[src/rtl/dz_scan_driver.sv]
// dz_scan_driver
// Bicolour 8x8 dot-matrix driver. It latches a decimal digit and a colour,
// scans the matrix one row at a time, and drives the red and green column
// buses for the row that is currently selected.
// A new digit or colour is taken only at a frame boundary, so a frame is
// never drawn with two different digits.
//
// Ports
//   clk         system clock
//   rst_n       asynchronous active-low reset
//   num_valid   one-cycle strobe; num and color are sampled while it is high
//   num[3:0]    digit 0-9; values 10-15 show a blank glyph
//   color[1:0]  00 off, 01 red, 10 green, 11 yellow
//   blink_en    level input; blinks the lit pixels
//   row[7:0]    row select, bit i = row i
//   colr[7:0]   red column data, bit 7 = leftmost column
//   colg[7:0]   green column data
//   frame_start one-cycle pulse when row 0 becomes active
module dz_scan_driver #(
  parameter int SCAN_DIV       = 1000,
  parameter int BLINK_FRAMES   = 64,
  parameter bit ROW_ACTIVE_LOW = 1'b1,
  parameter bit COL_ACTIVE_LOW = 1'b0
) (
  input  logic       clk,
  input  logic       rst_n,
  input  logic       num_valid,
  input  logic [3:0] num,
  input  logic [1:0] color,
  input  logic       blink_en,
  output logic [7:0] row,
  output logic [7:0] colr,
  output logic [7:0] colg,
  output logic       frame_start
);

  localparam int DIV_W = (SCAN_DIV > 1) ? $clog2(SCAN_DIV) : 1;
  localparam int FRM_W = (BLINK_FRAMES > 1) ? $clog2(BLINK_FRAMES) : 1;
  localparam logic [DIV_W-1:0] DIV_LAST = DIV_W'(SCAN_DIV - 1);
  localparam logic [FRM_W-1:0] FRM_LAST = FRM_W'(BLINK_FRAMES - 1);
  localparam logic [7:0] ROW_IDLE = ROW_ACTIVE_LOW ? 8'hFF : 8'h00;
  localparam logic [7:0] COL_IDLE = COL_ACTIVE_LOW ? 8'hFF : 8'h00;

  // 8x8 digit font. Each row is one byte, row 0 is the top byte and bit 7 is
  // the leftmost column.
  function automatic logic [7:0] font_row(input logic [3:0] digit,
                                          input logic [2:0] r);
    logic [63:0] g;
    logic [63:0] sh;
    case (digit)
      4'd0:    g = 64'h003C666E7666663C;
      4'd1:    g = 64'h001838181818187E;
      4'd2:    g = 64'h003C66060C30607E;
      4'd3:    g = 64'h003C66061C06663C;
      4'd4:    g = 64'h000C1C2C4C7E0C0C;
      4'd5:    g = 64'h007E607C0606663C;
      4'd6:    g = 64'h003C607C6666663C;
      4'd7:    g = 64'h007E060C18303030;
      4'd8:    g = 64'h003C66663C66663C;
      4'd9:    g = 64'h003C66663E060C38;
      default: g = 64'h0;
    endcase
    sh = g << {r, 3'b000};
    return sh[63:56];
  endfunction

  function automatic logic [7:0] col_pol(input logic [7:0] lit);
    return COL_ACTIVE_LOW ? ~lit : lit;
  endfunction

  logic [DIV_W-1:0] div_cnt_q, div_cnt_d;
  logic [2:0]       row_idx_q, row_idx_d;
  logic [3:0]       act_num_q, act_num_d;
  logic [1:0]       act_col_q, act_col_d;
  logic [3:0]       pend_num_q, pend_num_d;
  logic [1:0]       pend_col_q, pend_col_d;
  logic             pend_vld_q, pend_vld_d;
  logic [FRM_W-1:0] frm_cnt_q, frm_cnt_d;
  logic             blink_on_q, blink_on_d;
  logic [7:0]       row_q, row_d;
  logic [7:0]       colr_q, colr_d;
  logic [7:0]       colg_q, colg_d;
  logic             frame_start_q, frame_start_d;

  logic       tick;
  logic       boundary;
  logic [7:0] glyph;
  logic [7:0] lit_r;
  logic [7:0] lit_g;
  logic [7:0] onehot;

  always_comb begin
    tick     = (div_cnt_q == DIV_LAST);
    boundary = tick && (row_idx_q == 3'd7);

    div_cnt_d = tick ? '0 : div_cnt_q + DIV_W'(1);
    row_idx_d = tick ? row_idx_q + 3'd1 : row_idx_q;

    // A strobe on the boundary cycle itself goes straight to the active
    // digit; on any other cycle it waits in the pending register.
    act_num_d  = act_num_q;
    act_col_d  = act_col_q;
    pend_num_d = pend_num_q;
    pend_col_d = pend_col_q;
    pend_vld_d = pend_vld_q;
    if (boundary) begin
      if (num_valid) begin
        act_num_d  = num;
        act_col_d  = color;
        pend_vld_d = 1'b0;
      end else if (pend_vld_q) begin
        act_num_d  = pend_num_q;
        act_col_d  = pend_col_q;
        pend_vld_d = 1'b0;
      end
    end else if (num_valid) begin
      pend_num_d = num;
      pend_col_d = color;
      pend_vld_d = 1'b1;
    end

    frm_cnt_d  = frm_cnt_q;
    blink_on_d = blink_on_q;
    if (!blink_en) begin
      frm_cnt_d  = '0;
      blink_on_d = 1'b1;
    end else if (boundary) begin
      if (frm_cnt_q == FRM_LAST) begin
        frm_cnt_d  = '0;
        blink_on_d = ~blink_on_q;
      end else begin
        frm_cnt_d = frm_cnt_q + FRM_W'(1);
      end
    end

    // Outputs are built from the next-state values so that the row, its
    // pixels and the blink phase all change together on the tick edge.
    glyph  = font_row(act_num_d, row_idx_d);
    lit_r  = act_col_d[0] ? glyph : 8'h00;
    lit_g  = act_col_d[1] ? glyph : 8'h00;
    if (blink_en && !blink_on_d) begin
      lit_r = 8'h00;
      lit_g = 8'h00;
    end
    onehot = 8'h01 << row_idx_d;

    row_d  = row_q;
    colr_d = colr_q;
    colg_d = colg_q;
    if (tick) begin
      row_d  = ROW_ACTIVE_LOW ? ~onehot : onehot;
      colr_d = col_pol(lit_r);
      colg_d = col_pol(lit_g);
    end
    frame_start_d = boundary;
  end

  always_ff @(posedge clk or negedge rst_n) begin
    if (!rst_n) begin
      div_cnt_q     <= '0;
      row_idx_q     <= 3'd7;
      act_num_q     <= 4'd0;
      act_col_q     <= 2'b00;
      pend_vld_q    <= 1'b0;
      frm_cnt_q     <= '0;
      blink_on_q    <= 1'b1;
      row_q         <= ROW_IDLE;
      colr_q        <= COL_IDLE;
      colg_q        <= COL_IDLE;
      frame_start_q <= 1'b0;
    end else begin
      div_cnt_q     <= div_cnt_d;
      row_idx_q     <= row_idx_d;
      act_num_q     <= act_num_d;
      act_col_q     <= act_col_d;
      pend_vld_q    <= pend_vld_d;
      frm_cnt_q     <= frm_cnt_d;
      blink_on_q    <= blink_on_d;
      row_q         <= row_d;
      colr_q        <= colr_d;
      colg_q        <= colg_d;
      frame_start_q <= frame_start_d;
    end
  end

  // Pending payload is only meaningful while pend_vld_q is set.
  always_ff @(posedge clk) begin
    pend_num_q <= pend_num_d;
    pend_col_q <= pend_col_d;
  end

  assign row         = row_q;
  assign colr        = colr_q;
  assign colg        = colg_q;
  assign frame_start = frame_start_q;

endmodule

[config.mk]
export PLATFORM = asap7
export DESIGN_NAME = dz_scan_driver
export DESIGN_NICKNAME = d
export VERILOG_FILES = /design/src/rtl/dz_scan_driver.sv
export SDC_FILE = /design/constraint.sdc
export NUM_CORES = 1
export LEC_CHECK = 0
export BUFFER_PORTS_ARGS = -buffer_cell BUFx2_ASAP7_75t_R
export CELL_PAD_IN_SITES_DETAIL_PLACEMENT = 1
export CELL_PAD_IN_SITES_GLOBAL_PLACEMENT = 1
export CORE_MARGIN = 1.5
export CORE_UTILIZATION = 39
export CORNER = TC
export CTS_CLUSTER_DIAMETER = 50
export DETAILED_ROUTE_END_ITERATION = 8
export PLACE_DENSITY = 0.7
export SYNTH_ARGS = -nofsm -noshare
export SYNTH_HDL_FRONTEND = slang
export SYNTH_SLANG_ARGS = --single-unit
[constraint.sdc]
# times in ps, capacitances in fF
create_clock -name clk -period 810 [get_ports clk]
set_clock_uncertainty 10 [all_clocks]
set_input_delay 40.5 -clock clk [delete_from_list [all_inputs] [get_ports clk]]
set_output_delay 40.5 -clock clk [all_outputs]
set_load 5 [all_outputs]
==> results of run 1 <==
[how the worst min path moves through the flow]
stage	to	start	depth (start not counted)	slack, ps
detailed placement	row[1]$_DFFE_PN1P_	row[1]$_DFFE_PN1P_	1	48
global route	pend_num_q[3]$_DFFE_PP_	num[3]	3	2
floorplan	blink_on_q$_DFF_PN1_	rst_n	0	4
global placement	div_cnt_q[0]$_DFF_PN0_	div_cnt_q[0]$_DFF_PN0_	0	48
finish	pend_num_q[3]$_DFFE_PP_	num[3]	3	5
CTS	frm_cnt_q[3]$_DFFE_PN0P_	rst_n	2	2
[flip-flops by register name, summed over array words and instances, names as in the netlist]
name / flops
pend_num_q: 4
row: 8
colr: 6
pend_vld_q: 1
div_cnt_q: 10
colg: 6
act_num_q: 4
frame_start: 1
act_col_q: 2
blink_on_q: 1
row_idx_q: 3
pend_col_q: 2
frm_cnt_q: 6
[worst max-delay path: stages (launching register included)]
cell	delay, ps
DFFASRHQNx1	83
OR3x1	44
OR5x1	116
OR3x1	64
NAND2x2	43
INVx3	39
AND2x2	35
AO33x2	40
OR3x1	30
AO32x1	32
AO21x2	26
[cell families after synthesis]
| family | share of synthesized area (%) |
|---|---|
| other cells | 0.171 |
| xor+xnor | 3.14 |
| simple gates | 26.0 |
| flops | 39.1 |
| compound gates | 23.2 |
| buf+inv | 8.48 |
[layout by cell type, fill, tap and decap left out, types with 6 or more instances in the layout]
cell,synthesis,final
AO32x1,12,12
AO21x1,28,28
DFFHQNx1,6,6
XNOR2x2,6,6
AND2x2,22,22
NOR2x1,8,8
AOI22x1,6,6
DFFASRHQNx1,48,48
AO221x1,6,6
OR3x1,21,21
AND3x1,24,24
OR4x1,13,13
BUFx2,17,40
INVx1,41,41
NAND2x1,35,35
OA21x2,23,23
TIEHIx1,1,48
[metal layers]
| metal | share of wire (%) | track usage (%) | routed length (um) | vias up |
|---|---|---|---|---|
| M7 | 0 | 0 | 0 | - |
| M6 | 0 | 0 | 0 | 0 |
| M5 | 2.9 | 1.75 | 33 | 0 |
| M4 | 6.9 | 1.58 | 79 | 25 |
| M3 | 50 | 13.7 | 570 | 200 |
| M2 | 40 | 15.6 | 457 | 2178 |
| M1 | - | - | - | 1425 |
[power by group through the flow]
stage / combinational, mW / clock [mW] / sequential (mW)
2_1_floorplan: 0.00633 / 0 / 0.0563
3_3_place_gp: 0.00867 / 0 / 0.0564
3_5_place_dp: 0.00875 / 0 / 0.0564
4_1_cts: 0.00941 / 0.0466 / 0.0545
5_1_grt: 0.0103 / 0.0488 / 0.0545
6_report: 0.00953 / 0.0459 / 0.0545
[final cells by class]
| cell class | count | area share, % |
|---|---|---|
| clock inverters | 1 | 0.204 |
| inverters | 44 | 3.46 |
| flip-flops and latches | 54 | 34.9 |
| clock buffers | 7 | 1.38 |
| tie cells | 52 | 3.97 |
| well taps | 82 | 4.18 |
| repair buffers | 41 | 5.27 |
| multi-input cells | 255 | 46.7 |
[cell usage after synthesis (all sizes together) (8+ instances only)]
cell and number:
DFFASRHQN 48, INV 44, NAND2 36, AO21 29, BUF 27, AND2 24, AND3 24, OA21 23
OR3 21, OR4 13, AO32 12, NOR2 8
==> impl_metrics.yaml, run 1 <==
synthesis:
  ys_seq_elements: 54
  yosysSeqAreaShare_pct: 39.1
  syn_area_um2: 51.1
  synth_cells: 382
  synth_area_leaders: "DFFASRHQNx1, NAND2x1, AO21x1, OA21x2, AND3x1"
  ys.warnings.count: 1
  synth_top_area_share_pct: 35.6
  yosysTopAreaCell: "DFFASRHQNx1"
  synth.distinct_cells: 40
  ys.flop_type: "DFFASRHQNx1"
  syn_area_per_cell_um2: 0.134
  async_flop_share_pct: 88.9
layout:
  syn_to_final_growth_pct: 12.0
  num_antenna_cells: 0
  drive_gt1_share_pct: 27.5
  fillers: 852
  multi_input_area_um2: 26.7
  nets: 463
  final_cells: 536
  regArea_um2: 19.9
  fin_area_um2: 57.2
  finish.utilization_pct: 45.4
timing:
  tightest_slew_ps: 189
  maxSlewHeadroom_pct: 41.0
  whs_ps: 5.44
  final-setup-viol-count: 0
  fin_tns_setup_ps: 0
  slew_viol_final: 0
  hold_viol: 0
  setup_slack_ps: 237
  fmax_ghz: 1.75
  fin_crit_ps: 573
  rsz0062_at_grt: "no"
  final.period_utilization_pct: 70.7
power_and_ir_drop:
  total_power_uw: 110
  ir_drop_uv: 809
  swShare_pct: 31.4
  seqPwrFrac_pct: 49.6
  p_int_uw: 75.3
  p_sw_uw: 34.5
  p_comb_share_pct: 8.7
  p_per_area_nw_per_um2: 1920
  leakage_nw: 47.6
  pwr-share-clk_pct: 41.8
critical_path:
  crit_arrival_ps: 620
  r2r-end: "colr[5]$_DFFE_PN0P_"
  startpoint: "div_cnt_q[0]$_DFF_PN0_"
  crit_end: "colr[5]$_DFFE_PN0P_"
  r2r_start: "div_cnt_q[0]$_DFF_PN0_"
  start_kind: "flop"
  required_ps: 857
  cp_max_fo: 27
  crit_path_end_kind: "flop"
  worst-r2r-setup-slack_ps: 237
  critPathKind: "reg -> reg"
  r2r_cells: 10
cts:
  clock-root-buffer: "BUFx4"
  cts_tree: "done"
  cts-htree-levels: 2
  ctsHoldBuffers: 8
  clock-sinks: 54
  cts_setup_buffers: 0
  cts_resized: 0
  clkLatencyLatePin_ps: 63
  clock_path_buffers: 2
  clkTransAtPathRegs_ps: 32
  cts_made_buffers: 5
place:
  place_ws_ps: 250
  dp_hpwl_um: 823
  io_buffers: 30
  post_dp_cell_area_um2: 55.7
  place_inst: 519
  place_congestion: 0.543
route:
  drtAntennaViolNets: 0
  wl_um: 1140
  dr.pass1.iters: 4
  wl_per_cell_um: 2.13
  drcViolationCount: 0
  viasPerCell: 7.14
  num_vias: 3828
  first_iter_violations: 158
global_route:
  gr-usage-all-layers_pct: 6.69
  grt_max_degree: 49
  grt_pass1_wl_um: 1830
  grt_pass1_vias: 3552
  gr-total-overflow: 0
floorplanning:
  die-area_um2: 209
  die_y_um: 14.4
  coreArea_um2: 126
  rows: 41
  dieWidth_um: 14.4
  io_pins: 35
  start_util_pct: 40.5
outcome:
  outcome: "finished clean"
run:
  maxCapViolations: 0
worst_hold_path:
  hold_path_class: "in -> reg"
(Power assumes the default switching activity.)
==> run 2, diff against run 1 <==
--- a/config.mk
+++ b/config.mk
@@ -13,7 +13,7 @@
 export CORNER = TC
 export CTS_CLUSTER_DIAMETER = 50
 export DETAILED_ROUTE_END_ITERATION = 8
-export PLACE_DENSITY = 0.7
+export PLACE_DENSITY = 0.73
 export SYNTH_ARGS = -nofsm -noshare
 export SYNTH_HDL_FRONTEND = slang
 export SYNTH_SLANG_ARGS = --single-unit
==> constraint.sdc (replaced) <==
# times in ps, capacitances in fF
create_clock -name clk -period 500 [get_ports clk]
set_clock_uncertainty 10 [all_clocks]
set_input_delay 25 -clock clk [delete_from_list [all_inputs] [get_ports clk]]
set_output_delay 25 -clock clk [all_outputs]
set_load 5 [all_outputs]
==> run 2 against run 1 <==
  * First-iteration DRC count decreased by 5.7%
  * Worst hold slack improved by 1.5 ps
  * Register-to-register slack got worse by 210 ps
  * Critical endpoint unchanged
  * Critical path type unchanged
  * Non-clock buffer count increased by 22
  * Largest cell class unchanged
  * Clock-buffer cell count unchanged
  * Sequential cell count unchanged
  * Global-route usage increased by 0.055 points
  * Maximum frequency increased by 21%
  * Sequential power increased by 62%
  * Total power increased by 61%
  * Final cell count increased by 4.1%
==> impl_metrics.yaml, run 2 (same netlist as run 1, synthesis figures left out) <==
global_route:
  gr-total-overflow: 0
  grt_pass1_wl_um: 1850
  grt_max_degree: 49
  grt_pass1_vias: 3676
  gr-usage-all-layers_pct: 6.75
timing:
  fmax_ghz: 2.12
  final.period_utilization_pct: 94.3
  fin_crit_ps: 471
  hold_viol: 0
  maxSlewHeadroom_pct: 27.0
  rsz0062_at_grt: "no"
  final-setup-viol-count: 0
  tightest_slew_ps: 234
  setup_slack_ps: 28.5
  slew_viol_final: 0
  fin_tns_setup_ps: 0
  whs_ps: 6.94
layout:
  num_antenna_cells: 0
  drive_gt1_share_pct: 30.9
  fin_area_um2: 59.1
  regArea_um2: 19.9
  largest_register_ffs: 10
  multi_input_area_um2: 26.7
  nets: 485
  fillers: 858
  final_cell_mix: "DFFASRHQNx1, TIEHIx1, BUFx2"
  final_cells: 558
  syn_to_final_growth_pct: 15.7
  regMostFlops: "div_cnt_q"
  finish.utilization_pct: 46.8
floorplanning:
  dieWidth_um: 14.4
  coreArea_um2: 126
  die_y_um: 14.4
  io_pins: 35
  die-area_um2: 209
  start_util_pct: 40.5
  rows: 41
critical_path:
  required_ps: 547
  crit_path_end_kind: "flop"
  worst-r2r-setup-slack_ps: 29
  start_kind: "flop"
  cp_max_fo: 16
  crit_arrival_ps: 518
  critPathKind: "reg -> reg"
cts:
  clkTransAtPathRegs_ps: 30
  cts_made_buffers: 5
  clkLatencyLatePin_ps: 61
  cts_tree: "done"
  cts_setup_buffers: 0
  clock-root-buffer: "BUFx4"
  clock-sinks: 54
  cts-htree-levels: 2
  clock_path_buffers: 2
route:
  drt-m2-wl_um: 442
  wl_um: 1140
  drcViolationCount: 0
  viasPerCell: 6.87
  wl_m3_um: 583
  route.m4.wl_um: 89
  num_vias: 3836
  drtAntennaViolNets: 0
  dr.pass1.iters: 4
  first_iter_violations: 149
  wl_per_cell_um: 2.04
place:
  io_buffers: 30
  place_ws_ps: 34.9
  dp_hpwl_um: 846
  post_dp_cell_area_um2: 56.9
  place_inst: 533
  place_congestion: 0.570
outcome:
  outcome: "finished clean"
run:
  maxCapViolations: 0
power_and_ir_drop:
  p_sw_uw: 54.1
  pwr-share-clk_pct: 40.8
  p_per_area_nw_per_um2: 2990
  seqPwrFrac_pct: 50.0
  total_power_uw: 177
  p_comb_share_pct: 9.2
  swShare_pct: 30.6
  p_int_uw: 122
  leakage_nw: 51.3
  ir_drop_uv: 1220
worst_hold_path:
  hold_path_class: "in -> reg"
==> run 2: cell count changes in the layout (fill, tap and decap cells not counted) <==
cell    before  now
BUFx3        2   15
INVx6        1    0
BUFx6f       0    1
INVx5        0    1
BUFx2       40   48
==> run 2: repair_timing <==
item,4_1_cts,5_1_grt
hold endpoints to repair,20,0
hold buffers,17,0
resized for setup,0,0
==> run 2: area by class of cell <==
type                            instances  share of cell area [%]
Multi-Input combinational cell        255                    45.2
Sequential cell                        54                    33.8
Timing Repair Buffer                   63                    8.27
Tap cell                               82                    4.05
Tie cell                               52                    3.85
Inverter                               44                    3.36
Clock buffer                            7                    1.33
Clock inverter                          1                   0.173
==> run 2: critical path, stage by stage (launching register included) <==
cell and delay (ps):
DFFASRHQNx1 82, OR3x1 44, OR5x1 61, OR3x1 43
NAND2x2 34, INVx3 33, AND2x2 32, AO33x2 39
OR3x1 30, AO32x1 32, AO21x2 25
==> run 2: worst paths after layout <==
kind,from,endpoint,depth (start not counted)
worst max-delay path,div_cnt_q[0]$_DFF_PN0_,colr[5]$_DFFE_PN0P_,10
worst min-delay path,color[1],act_col_q[1]$_DFF_PN0_,5
worst max register to register,div_cnt_q[0]$_DFF_PN0_,colr[5]$_DFFE_PN0P_,10
worst min register to register,row[1]$_DFFE_PN1P_,row[1]$_DFFE_PN1P_,1
max in group asynchronous,rst_n,row[2]$_DFFE_PN1P_,2
min in group asynchronous,rst_n,frm_cnt_q[3]$_DFFE_PN0P_,2
==> run 2: per-layer routing <==
layer,GRT usage [%],vias up,part of all wire [%]
M1,-,1469,-
M3,13.9,192,51
M4,1.75,24,7.8
M5,1.62,0,2.0
M7,0,-,0
M2,15.5,2151,39
M6,0,0,0
==> run 2: power by group through the flow <==
stage | sequential [mW] | combinational (mW) | clock [mW]
floorplan | 0.0911 | 0.0102 | 0
global placement | 0.0914 | 0.0137 | 0
detailed placement | 0.0913 | 0.0139 | 0
CTS | 0.0883 | 0.0160 | 0.0726
global route | 0.0884 | 0.0175 | 0.0764
finish | 0.0883 | 0.0163 | 0.0720
==> run 3, diff against run 2 <==
==> config.mk (replaced) <==
export PLATFORM = asap7
export DESIGN_NAME = dz_scan_driver
export DESIGN_NICKNAME = d
export VERILOG_FILES = /design/src/rtl/dz_scan_driver.sv
export SDC_FILE = /design/constraint.sdc
export NUM_CORES = 1
export LEC_CHECK = 0
export BUFFER_PORTS_ARGS = -buffer_cell BUFx2_ASAP7_75t_R
export CORE_MARGIN = 1.5
export CORE_UTILIZATION = 39
export CORNER = TC
export CTS_CLUSTER_DIAMETER = 50
export DETAILED_ROUTE_END_ITERATION = 8
export PLACE_DENSITY = 0.61
export SYNTH_ARGS = -nofsm -noshare
export SYNTH_HDL_FRONTEND = slang
export SYNTH_SLANG_ARGS = --single-unit
==> run 3 against run 2 <==
  * Design area hardly changed
  * Register-to-register slack better by 5 ps
  * Critical path depth stayed put
  * Setup slack better by 5.2 ps
  * Non-clock buffer count is 1 higher
  * Highest routed layer unchanged
==> impl_metrics.yaml, run 3 (same netlist as run 1, synthesis figures left out) <==
outcome:
  outcome: "finished clean"
timing:
  rsz0062_at_grt: "no"
  final-setup-viol-count: 0
  fin_tns_setup_ps: 0
  slew_viol_final: 0
  maxSlewHeadroom_pct: 41.6
  fmax_ghz: 2.14
  tightest_slew_ps: 187
  whs_ps: 7.14
  final.period_utilization_pct: 93.3
  fin_crit_ps: 466
  hold_viol: 0
  setup_slack_ps: 33.7
critical_path:
  cp_slowest_cell: "DFFASRHQNx1"
  crit_arrival_ps: 501
  cp_cell_sequence: "OR3x1 -> OR5x1 -> BUFx3 -> OR3x1 -> XNOR2x2 -> OR2x2 -> OR5x1 -> AND3x1 -> OAI22x1 -> AO21x1"
  crit_end: "colr[1]$_DFFE_PN0P_"
  r2r-end: "colr[1]$_DFFE_PN0P_"
  worst-r2r-setup-slack_ps: 34
  crit_path_end_kind: "flop"
  r2r_cells: 10
  startpoint: "div_cnt_q[0]$_DFF_PN0_"
  critPathKind: "reg -> reg"
  start_kind: "flop"
  slowest_delay_ps: 82
  cp_max_fo: 14
  required_ps: 535
  r2r_start: "div_cnt_q[0]$_DFF_PN0_"
global_route:
  grt_pass1_wl_um: 1770
  grt_pass1_vias: 3624
  gr-total-overflow: 0
  gr-usage-all-layers_pct: 6.51
  grt_max_degree: 38
layout:
  finish.utilization_pct: 46.8
  fin_area_um2: 59.0
  nets: 486
  regMostFlops: "div_cnt_q"
  largest_register_ffs: 10
  syn_to_final_growth_pct: 15.6
  final_cell_mix: "DFFASRHQNx1, TIEHIx1, BUFx2"
  num_antenna_cells: 0
  drive_gt1_share_pct: 31.0
  final_cells: 559
floorplanning:
  die_y_um: 14.4
  io_pins: 35
  dieWidth_um: 14.4
  start_util_pct: 40.5
  rows: 41
  coreArea_um2: 126
  die-area_um2: 209
place:
  place_inst: 533
  place_ws_ps: 41.0
  dp_hpwl_um: 825
  place_congestion: 0.564
  post_dp_cell_area_um2: 56.9
  io_buffers: 30
route:
  drt-m2-wl_um: 410
  viasPerCell: 6.84
  route.m4.wl_um: 78
  first_iter_violations: 117
  wl_per_cell_um: 1.98
  drcViolationCount: 0
  num_vias: 3826
  drtAntennaViolNets: 0
  dr.pass1.iters: 4
  wl_um: 1110
  wl_m3_um: 594
  highest_layer: "M5"
worst_hold_path:
  hold_path_class: "in -> reg"
  holdPathStages: 5
cts:
  cts_made_buffers: 5
  cts-htree-levels: 2
  clock-root-buffer: "BUFx4"
  clkLatencyLatePin_ps: 61
  cts_tree: "done"
  clkTransAtPathRegs_ps: 30
  cts_setup_buffers: 0
  clock-sinks: 54
  clock_path_buffers: 2
power_and_ir_drop:
  ir_drop_uv: 1200
  total_power_uw: 173
  p_per_area_nw_per_um2: 2930
  leakage_nw: 51.0
run:
  maxCapViolations: 0
run 3: cell count changes in the layout (fill, tap and decap cells not counted):
cell,delta
INVx5,-1
INVx3,+2
BUFx10,-1
BUFx3,+1
BUFx8,+1
BUFx6f,-1
run 3: critical path: cells and delay by family (launching register included):
| family | cells | cell delay, ps |
|---|---|---|
| compound gates | 2 | 36 |
| xor+xnor | 1 | 45 |
| buf+inv | 1 | 32 |
| flops | 1 | 82 |
| simple gates | 6 | 243 |
run 3: where the power goes:
part / switching (mW) / total (mW) / leakage [nW] / internal, mW
combinational: 0.0105 / 0.0163 / 41.0 / 0.00579
clock: 0.0419 / 0.0685 / 0.989 / 0.0266
sequential: 0.00118 / 0.0882 / 9.03 / 0.0870
total: 0.0536 / 0.173 / 51.0 / 0.119
run 3: area by class of cell:
type / instances / area, um^2
timing repair buffer: 64 / 4.90
inverter: 44 / 1.98
tie: 52 / 2.27
clock inverter: 2 / 0.146
tap: 82 / 2.39
sequential: 54 / 19.9
multi-input combinational: 255 / 26.7
clock buffer: 6 / 0.685
fill: 674 / 67.1
run 3: worst min path at each step:
stage	slack, ps	start	endpoint
CTS	1	rst_n	colg[1]$_DFFE_PN0P_
global placement	38	blink_en	blink_on_q$_DFF_PN1_
finish	7	color[0]	act_col_q[0]$_DFF_PN0_
global route	5	color[0]	act_col_q[0]$_DFF_PN0_
floorplan	-12	rst_n	blink_on_q$_DFF_PN1_
detailed placement	39	blink_en	blink_on_q$_DFF_PN1_
run 3: layer usage:
layer  GRT usage (%)  up-vias
M7                 0        -
M6                 0        0
M5              1.54        0
M4              1.65       34
M3              14.3      213
M2              14.0     2108
M1                 -     1471
run 3: what timing repair did:
| action | 4_1_cts | 5_1_grt |
|---|---|---|
| hold buffers | 17 | 1 |
| hold endpoints to repair | 41 | 2 |
| resized for setup | 0 | 0 |
